File: src/rtl/bcd_tally_pkg.sv
// Shared types and helpers for the BCD tally arbiter: FSM encoding, BCD digit
// limits and the round-robin pick function.
package bcd_tally_pkg;

  typedef enum logic [1:0] {
    IDLE  = 2'd0,
    GRANT = 2'd1,
    INC   = 2'd2
  } state_t;

  localparam logic [3:0] BCD_MAX  = 4'd9;
  localparam logic [3:0] BCD_ZERO = 4'd0;

  // First set request strictly after ptr, wrapping modulo nreq; ptr itself is
  // checked last so a lone requester can be granted back-to-back.
  function automatic logic [2:0] next_rr(input logic [2:0] ptr,
                                         input logic [7:0] req,
                                         input int         nreq);
    logic [2:0] pick;
    logic       found;
    int         idx;
    pick  = ptr;
    found = 1'b0;
    for (int i = 1; i <= 8; i++) begin
      idx = (int'(ptr) + i) % nreq;
      if (i <= nreq && !found && req[idx[2:0]]) begin
        pick  = idx[2:0];
        found = 1'b1;
      end
    end
    return pick;
  endfunction

endpackage

File: src/rtl/bcd_decade.sv
// One BCD decade of the tally: counts 0..9 on inc_in, carries out when it
// rolls from 9 back to 0.
module bcd_decade
  import bcd_tally_pkg::*;
(
  input  logic       Clock,
  input  logic       Reset,
  input  logic       clear,
  input  logic       inc_in,
  output logic [3:0] digit,
  output logic       carry_out
);

  assign carry_out = inc_in && (digit == BCD_MAX);

  // Any code at or above 9 rolls to zero, so 10..15 can never persist.
  always_ff @(posedge Clock or negedge Reset) begin
    if (!Reset) begin
      digit <= BCD_ZERO;
    end else if (clear) begin
      digit <= BCD_ZERO;
    end else if (inc_in) begin
      digit <= (digit >= BCD_MAX) ? BCD_ZERO : digit + 4'd1;
    end
  end

endmodule

File: src/rtl/bcd_tally_arbiter.sv
// Round-robin arbiter sharing one cascaded BCD tally among NREQ requesters.
// Define BCD_TALLY_SATURATE_EN to hold the tally at all-9s with a sticky Wrap.
module bcd_tally_arbiter
  import bcd_tally_pkg::*;
#(
  parameter int NREQ   = 4,
  parameter int DIGITS = 2
) (
  input  logic                  Clock,
  input  logic                  Reset,
  input  logic                  Clear,
  input  logic                  Enable,
  input  logic [NREQ-1:0]       Req,
  output logic [NREQ-1:0]       Ack,
  output logic [2:0]            GrantId,
  output logic                  Busy,
  output logic [4*DIGITS-1:0]   Tally,
  output logic                  Wrap
);

  state_t            state;
  logic              inc_fire;
  logic              inc0;
  logic              wrap_hit;
  logic [DIGITS:0]   carry;
  logic [NREQ-1:0]   ack_nxt;

  assign Busy     = (state != IDLE);
  assign inc_fire = (state == INC) && !Clear;
  assign ack_nxt  = NREQ'(1) << GrantId;

`ifdef BCD_TALLY_SATURATE_EN
  logic all9;

  always_comb begin
    all9 = 1'b1;
    for (int d = 0; d < DIGITS; d++) begin
      if (Tally[4*d +: 4] != BCD_MAX) all9 = 1'b0;
    end
  end

  // At all-9s the increment is swallowed; the Ack still goes out.
  assign inc0     = inc_fire && !all9;
  assign wrap_hit = inc_fire && all9;
`else
  assign inc0     = inc_fire;
  assign wrap_hit = carry[DIGITS];
`endif

  assign carry[0] = inc0;

  for (genvar g = 0; g < DIGITS; g++) begin : g_decade
    bcd_decade u_decade (
      .Clock     (Clock),
      .Reset     (Reset),
      .clear     (Clear),
      .inc_in    (carry[g]),
      .digit     (Tally[4*g +: 4]),
      .carry_out (carry[g+1])
    );
  end

  // Ack and Wrap are registered so they coincide with the updated Tally.
  always_ff @(posedge Clock or negedge Reset) begin
    if (!Reset) begin
      state   <= IDLE;
      GrantId <= 3'(NREQ - 1);
      Ack     <= '0;
      Wrap    <= 1'b0;
    end else if (Clear) begin
      state   <= IDLE;
      Ack     <= '0;
      Wrap    <= 1'b0;
    end else begin
      Ack <= (state == INC) ? ack_nxt : '0;
`ifdef BCD_TALLY_SATURATE_EN
      Wrap <= Wrap | wrap_hit;
`else
      Wrap <= wrap_hit;
`endif
      case (state)
        IDLE: begin
          if (Enable && (|Req)) begin
            state   <= GRANT;
            GrantId <= next_rr(GrantId, 8'(Req), NREQ);
          end
        end
        GRANT:   state <= INC;
        INC:     state <= IDLE;
        default: state <= IDLE;
      endcase
    end
  end

endmodule

File: config.mk
export PLATFORM = ihp-sg13g2
export DESIGN_NAME = bcd_tally_arbiter
export DESIGN_NICKNAME = d
export VERILOG_FILES = /design/src/rtl/bcd_tally_pkg.sv /design/src/rtl/bcd_decade.sv /design/src/rtl/bcd_tally_arbiter.sv
export SDC_FILE = /design/constraint.sdc
export NUM_CORES = 1
export LEC_CHECK = 0
export BUFFER_PORTS_ARGS = -buffer_cell sg13g2_buf_2
export CAP_MARGIN = 10
export CORE_AREA = 18 18 81 84
export DETAILED_ROUTE_END_ITERATION = 8
export DIE_AREA = 0 0 99 102
export GPL_TIMING_DRIVEN = 1
export PLACE_DENSITY_LB_ADDON = 0.15
export SETUP_SLACK_MARGIN = 0.2
export SYNTH_ARGS = -nofsm -noshare
export SYNTH_HDL_FRONTEND = slang
export SYNTH_SLANG_ARGS = --single-unit
File: constraint.sdc
create_clock -name Clock -period 1.4 [get_ports Clock]
set_input_delay 0.21 -clock Clock [delete_from_list [all_inputs] [get_ports Clock]]
set_output_delay 0.21 -clock Clock [all_outputs]
set_load 0.02 [all_outputs]
-- After elaboration in Yosys (flattened, before gate mapping)
Index checks and enable logic that the tools add are counted.
W data, S select, Z words.
- input bits: 8
- register bits after elaboration: 18
- logic and storage cells: 87
- output and inout port bits: 17
- magnitude comparators: 6
- eq/ne operators: 5
- reduce and logical (&&, ||, !) cells: 22
- add/sub/neg operators: 6
- bitwise logic cells: 5
- shifts and indexed selects: 1
- muxes and demuxes: 36
- operators with widths (operator ; number):
    $mux W4 ; 8
    $mux W1 ; 17
    $lt A3 B4 Y1 const B ; 4
    $bmux W1 S3 ; 4
    $mux W3 ; 4
    $add A4 B1 Y4 const B ; 2
    $eq A4 B4 Y1 const B ; 2
    $ge A4 B4 Y1 const B ; 2
    $reduce_or A2 Y1 ; 4
    $logic_and A1 B1 Y1 ; 7
    $reduce_bool A2 Y1 ; 3
    $add A2 B1 Y2 const B ; 2
    $add A2 B2 Y2 const B ; 2
    $and A1 B1 Y1 const A ; 4
    $logic_not A1 Y1 ; 4
    $mux W2 ; 2
    $pmux W2 S2 ; 1
    $reduce_and A4 Y1 ; 1
    $reduce_bool A4 Y1 ; 1
    $reduce_or A4 Y1 ; 1
    $shl A1 B3 Y4 const A ; 1
    $ne A3 B3 Y1 const B ; 1
    $eq A2 B1 Y1 const B ; 1
    $eq A2 B2 Y1 const B ; 1
    2 further kinds ; 2

-- Depth between registers and ports, before layout
Gate-level depths: netlist of run 1.
- depth after elaboration: 25
- depth in mapped cells: 6
- depth with buffers taken out: 5

-- Hierarchy
From an unflattened synthesis of run 1, not the netlist that was laid out.
- cell total of the unflattened synthesis: 108
- area total of the unflattened synthesis: 1708.9 um2
- modules (own cells, without submodules) (module ; area each (um2) ; cells an instance ; instances ; seq. area each (um2)):
    bcd_tally_arbiter ; 910.7 ; 56 ; 1 ; 440.9
    bcd_decade ; 399.1 ; 26 ; 2 ; 196.0

-- Least setup slack after synthesis of run 1
OpenSTA, ideal clock, no wires.
- path type: register to register
- start point: register g_decade[0].u_decade.digit[1]
- end point: register g_decade[1].u_decade.digit[2]
- cell stages (with the launch flop): 6
- path buffers: 0
- period minus slack after synthesis: 1027 ps
- required time: 1275 ps
- setup time: 125 ps
- arrival: 902 ps
- slack: 373 ps
- cells stage by stage: dfrbpq_1 -> or2_1 -> nor4_2 -> and4_1 -> o21ai_1 -> a21oi_2
- longest elaborated chain between the ends: 3
- ends and longest elaborated chain (element ; RTL line ; source):
    from (decl) ; bcd_decade.sv:10 ; output logic [3:0] digit,
    from (signal assigned) ; bcd_decade.sv:23 ; digit <= (digit >= BCD_MAX) ? BCD_ZERO : digit + 4'd1;
    $eq A4 B4 Y1 ; bcd_decade.sv:14 ; assign carry_out = inc_in && (digit == BCD_MAX);
    $logic_and A1 B1 Y1 ; bcd_decade.sv:14 ;
    $reduce_bool A2 Y1 (no line) ; - ;
    to (signal assigned) ; bcd_decade.sv:23 ;
    to (decl) ; bcd_decade.sv:10 ;
Every way passes these cells.
A chain may end at the register's enable or synchronous reset.

-- Worst setup path in the final report of run 1
Same ends and word-level chain as after synthesis.

==> results.md, run 1 <==
* Status: complete, no violations
* Metal3 Wirelength at 1.404 mm
* Setup Viol. Count Final at 0
* I/O pins at 25
* DP HPWL at 2.461 mm
* Largest net degree at the start of global routing at 9
* Setup_tns at 0 ns
* Post-layout nets at 154
* Die ar. at 10,100 um^2
* Worst min path class: primary input to flip-flop
* Final ANT Viol Nets at 0
* Sequential fraction of the synthesis area at 48.42%
* Vias in the first global route at 884
* Yosys reg bits at 17
* Hold Buf Count CTS at 0
* FF-to-FF End: g_decade[1].u_decade.digit[2]$_DFFE_PN0P_
* CTS Buffer Depth at 2
* Cell Pwr Density at 578.4 nW/um^2
* Synthesized area at 1720 um^2
* Combinational share of power at 21.6%
* Crit end category: flip-flop
* Hold path cells at 2
* All-layer global routing usage at 4.808%
* Worst Path Class, Setup: flip-flop to flip-flop
* Synthesized instance count at 111
* Global-route wire length before repair at 5.292 mm
* Initial Utilization at 42.90%
* Gpl congestion at 0.4741
* Area Growth Syn to Fin at 17.72%
* Htree depth at 2
* Number of max-fanout violations in the final report at 0
* Slew @ Worst Pin at 0.2478 ns
* Switching pwr at 280.9 uW
* Worst hold slack at 0.1856 ns
* Internal at 890.3 uW
* FMAX at 0.8845 GHz
* Total grt overflow at 0
* Reg-to-reg startpoint: g_decade[0].u_decade.digit[1]$_DFFE_PN0P_
* Worst-path fanout max at 7
* Total power at 1171 uW
* Flop pwr share at 62.3%
* Final cell count without fillers at 147
* DR WL Metal4 at 15 um
* Area post-placement at 1963 um^2
* Max Slew Vio Count at 0
* Total leakage power at 0.1289 uW
* Worst Hold End: g_decade[1].u_decade.digit[2]$_DFFE_PN0P_
* Post-route DRC at 0
* Setup Fix Bufs, Post-CTS at 0
* Metal2 WL at 1.817 mm
* Via density at 5.850
* Startpoint type of the worst setup path: flip-flop
* Yosys warning total at 1
* RSZ-0062 raised after global routing: false
* Mapped Nets at 119
* Detailed Routing Iterations Pass 1 at 4
* Cell taking the most area after synthesis: dfrbpq_1
* WL final at 3.238 mm
* Peak supply drop at 4134 uV
* DRT iter0 DRCs at 26
* Reg2Reg Setup Slack at 0.27 ns
* Hold Path Origin: Clear
* Reg2reg path depth at 5
* Core footprint at 4010 um^2
* Die width at 99 um
* CP Data Arrival Time at 1.20 ns
* Ant. Diodes at 0
* Synth area leaders: dfrbpq_1, a21oi_1, nor2_1, nor3_1, o21ai_1
* Initial antenna violation count at 0
* Rows at 17
* Placed cells at 139
* Clock power share at 16.0%
* TritonCTS clock tree: done
* Share of layout cells above drive strength 1 at 21.77%
* Top cell type's share of synthesized area at 48.42%
* CTS Root Cell: buf_2
* Design Area, Final at 2025 um^2
* Die outline height at 102 um
* Final Hold Viols at 0
* Fin crit share at 80.76%
* Resized Gates After CTS at 0
* Syn_area_per_cell at 15.50 um^2
* Routed vias at 860
* Maximum capacitance violations at 0
* Worst skew pair latency at 0.19 ns
* Clock slew at reported path FFs at 0.06 ns
* Count of cell types in the netlist at 27
* Rel. slew slack at 90.12%
* Clock Sinks at 17
* Layout Skew at 0.005397 ns
* Period minus WS final at 1.131 ns
* Switching Fraction at 23.98%
* Worst path required time at 1.47 ns
* Port bufs at 23
* Per-cell routed wire length at 22.03 um
* Uppermost routed layer: Metal4
* CTS Buf Count at 5
* Well-tap cell count at 0
## metal layers
layer | vias up | GRT usage, %
Metal1 | 467 | -
Metal2 | 384 | 12.36
Metal3 | 9 | 7.358
Metal4 | 0 | 0
Metal5 | - | 0
## per-stage QoR
step | setup WS [ns] | utilization (%)
floorplan | 0.3730 | -
global placement | 0.3333 | 48.96
detailed placement | 0.2900 | 48.96
CTS | 0.2714 | 50.50
global route | 0.2101 | 50.50
finish | 0.2694 | 50.50
## cells in the mapped netlist
library cell  number
or3_1              1
nand4_1            1
dfrbpq_1          17
nor3_1             8
nor4_2             1
mux2_1             2
o21ai_1            8
nand3b_1           4
a22oi_1            2
a21o_1             2
tielo              1
or2_2              1
a221oi_1           1
inv_1              6
buf_1              3
nand2b_2           1
nand3_1            3
nor2_1            11
nor2b_1            2
a21oi_1           12
and4_1             3
nand2b_1           6
buf_2              1
or2_1              3
nand2_1            7
and2_1             3
a21oi_2            1
## worst max path at each step
stage	start	slack, ns	to
final	g_decade[0].u_decade.digit[1]$_DFFE_PN0P_	0.27	g_decade[1].u_decade.digit[2]$_DFFE_PN0P_
after floorplan	g_decade[0].u_decade.digit[1]$_DFFE_PN0P_	0.37	g_decade[1].u_decade.digit[2]$_DFFE_PN0P_
after global placement	g_decade[0].u_decade.digit[1]$_DFFE_PN0P_	0.33	g_decade[1].u_decade.digit[2]$_DFFE_PN0P_
after CTS	g_decade[0].u_decade.digit[2]$_DFFE_PN0P_	0.27	g_decade[1].u_decade.digit[2]$_DFFE_PN0P_
after detailed placement	g_decade[0].u_decade.digit[1]$_DFFE_PN0P_	0.29	g_decade[1].u_decade.digit[2]$_DFFE_PN0P_
after global routing	g_decade[0].u_decade.digit[1]$_DFFE_PN0P_	0.21	g_decade[1].u_decade.digit[2]$_DFFE_PN0P_
## power by group through the flow
| stage | clock (uW) | combinational [uW] | sequential, uW |
|---|---|---|---|
| final | 188 | 253 | 730 |
| after global routing | 220 | 279 | 731 |
| after CTS | 196 | 253 | 730 |
| after detailed placement | 0 | 252 | 741 |
| after global placement | 0 | 249 | 740 |
| after floorplan | 0 | 174 | 740 |
## cell type report
cell class / instances / area, um^2
timing repair buffer: 32 / 274.0
multi-input combinational: 83 / 816.5
clock inverter: 3 / 16.33
sequential: 17 / 832.8
clock buffer: 5 / 45.36
inverter: 6 / 32.66
fill: 255 / 1985
tie: 1 / 7.258
## cell usage in the layout (no fill, tap or decap), types with 2 or more instances in the layout
cell type / instances
o21ai_1: 8
buf_1: 9
nand2b_1: 6
buf_2: 28
a21o_1: 2
nand3_1: 3
a22oi_1: 2
nand2_1: 7
inv_1: 9
nor3_1: 8
a21oi_1: 12
and4_1: 3
or2_1: 3
nand3b_1: 4
nor2b_1: 2
mux2_1: 2
nor2_1: 11
dfrbpq_1: 17
and2_1: 3
## registers in the layout, indices dropped and copies added (netlist names)
signal,flops
g_decade.u_decade.digit,8
Ack,4
GrantId,2
state,2
Wrap,1
## critical path, cell delays in order (launching register included)
cell      delay, ns
dfrbpq_1       0.23
or2_1          0.17
nor4_2         0.24
and4_1         0.22
o21ai_1        0.08
a21oi_2        0.06
## cell families after synthesis
logic type / share of synthesized area [%]
and+or+nand+nor: 30.38
other: 0.4220
buffers and inverters: 3.692
muxes: 2.110
DFF: 48.42
AOI/OAI and AO/OA: 14.98
Power figures use the tool's default switching activity.
==> inputs of run 2 (changes only) <==
==> constraint.sdc (replaced) <==
create_clock -name Clock -period 0.95 [get_ports Clock]
set_input_delay 0.1425 -clock Clock [delete_from_list [all_inputs] [get_ports Clock]]
set_output_delay 0.1425 -clock Clock [all_outputs]
set_load 0.02 [all_outputs]
==> run 2 against run 1 <==
Against the previous run: the run now ends with negative setup slack unresolved; cell count rose by 16%; clock power is 55% higher; worst hold slack worse by 0.022 ns; clock skew is 0.0064 ns higher; die area did not move; critical path depth unchanged; clock-buffer cell count unchanged; critical path type unchanged; largest cell class is now multi-input combinational cells.
==> results.md, run 2 (synthesis results as in run 1) <==
* Ant. Diodes at 0
* Initial antenna violation count at 0
* TritonCTS clock tree: done
* Die ar. at 10,100 um^2
* Total leakage power at 0.1111 uW
* Reg-to-reg startpoint: state[0]$_DFFE_PN0P_
* Fin crit share at 103.5%
* Via density at 5.682
* Well-tap cell count at 0
* Layout Skew at 0.01177 ns
* Worst Path Class, Setup: flip-flop to flip-flop
* Final Hold Viols at 0
* CTS Root Cell: buf_2
* Post-route DRC at 0
* Post-layout nets at 177
* Rel. slew slack at 93.23%
* GR Util Metal3 at 7.469%
* Status: complete, but fails checks
* Initial Utilization at 42.90%
* Final cell count without fillers at 170
* RSZ-0062 raised after global routing: true
* Vias in the first global route at 917
* Busiest grt layer: Metal2
* Worst-path cell chain: nand2b_2 -> or2_2 -> or3_1 -> o21ai_1 -> a21oi_1
* Largest regs: g_decade.u_decade.digit x8, Ack x4
* Clock slew at reported path FFs at 0.07 ns
* All-layer global routing usage at 4.912%
* Total grt overflow at 0
* Area Growth Syn to Fin at 48.63%
* Worst skew pair latency at 0.19 ns
* Post-layout util at 63.76%
* Hold Buf Count CTS at 0
* Pre-CTS setup slack at -0.001108 ns
* Cell Pwr Density at 834.5 nW/um^2
* GR Util Metal4 at 0%
* CP Data Arrival Time at 1.06 ns
* Worst hold slack at 0.1634 ns
* Routed vias at 966
* Placed cells at 148
* Most frequent cells in the layout: buf_2, buf_1, buf_8
* Worst path required time at 1.02 ns
* Period minus WS final at 0.9830 ns
* DR WL Metal4 at 31 um
* Setup_tns at -0.05678 ns
* DP HPWL at 2.493 mm
* Startpoint type of the worst setup path: flip-flop
* Clock Sinks at 17
* Per-cell routed wire length at 21.01 um
* Rows at 17
* Worst-path fanout max at 4
* Detailed Routing Iterations Pass 1 at 4
* I/O pins at 25
* Setup Viol. Count Final at 3
* Max FFs per register at 8
* Crit path buf inv count at 0
* Post-route setup slack at -0.03296 ns
* Metal2 usage at 12.69%
* Slew @ Worst Pin at 0.1699 ns
* Failing checks: negative setup slack
* Register bank with the most flops: g_decade.u_decade.digit
* Worst min path class: primary input to async pin
* Port bufs at 23
* Maximum capacitance violations at 0
* CTS Buf Count at 5
* DRT iter0 DRCs at 38
* Crit path launch: state[0]$_DFFE_PN0P_
* Die outline height at 102 um
* Peak supply drop at 15,050 uV
* Largest net degree at the start of global routing at 9
* Htree depth at 2
* Die width at 99 um
* Number of max-fanout violations in the final report at 0
* Metal3 Wirelength at 1.525 mm
* Top Family by Delay on Critical Path: simple AND/OR/NAND/NOR gates
* Slowest cell on the critical path: or3_1
* WL final at 3.572 mm
* Crit end category: flip-flop
* Final ANT Viol Nets at 0
* Share of layout cells above drive strength 1 at 40.00%
* CTS Buffer Depth at 2
* Core footprint at 4010 um^2
* Commonest non-fill, non-tap cell in the layout: buf_2
* CP max stage delay at 0.21 ns
* Global-route wire length before repair at 5.443 mm
* Metal2 WL at 2.016 mm
* Max Slew Vio Count at 0
* FMAX at 1.017 GHz
* Gpl congestion at 0.4735
## run 2: metal layers
| layer | vias to the layer above | part of all wire, % |
|---|---|---|
| Metal5 | - | 0 |
| Metal4 | 0 | 0.87 |
| Metal3 | 10 | 43 |
| Metal2 | 442 | 56 |
| Metal1 | 514 | - |
## run 2: metrics by stage
stage | cell area (um^2) | power, uW
final | 2556 | 2133
after global routing | 2556 | 2229
after CTS | 2357 | 1992
after detailed placement | 2047 | 1495
after global placement | 2047 | 1486
after floorplan | 1767 | 1431
## run 2: layout make-up
type	count	area (um^2)
Fill cell	209	1453
Multi-Input combinational cell	83	874.5
Sequential cell	17	849.1
Timing Repair Buffer	55	713.1
Inverter	6	50.80
Clock buffer	5	45.36
Clock inverter	3	16.33
Tie cell	1	7.258
## run 2: power by group
part / internal (uW) / switching (uW)
logic: 416 / 316
clock network: 114 / 177
registers: 1060 / 52.0
total: 1590 / 545
## run 2: worst paths after layout
check | end | slack, ns | cells after the start
min in group Clock | state[1]$_DFFE_PN0P_ | 0.18 | 3
max reg2reg | g_decade[1].u_decade.digit[3]$_DFFE_PN0P_ | -0.03 | 5
max in group asynchronous | GrantId[0]$_DFFE_PN1P_ | 0.57 | 2
min | g_decade[0].u_decade.digit[2]$_DFFE_PN0P_ | 0.16 | 1
min reg2reg | Wrap$_DFF_PN0_ | 0.34 | 1
max | g_decade[1].u_decade.digit[3]$_DFFE_PN0P_ | -0.03 | 5
## run 2: what timing repair did
action	4_1_cts	5_1_grt
gates resized for setup	28	22
setup endpoints to repair	21	25
setup buffers	7	7
pin swaps	9	10
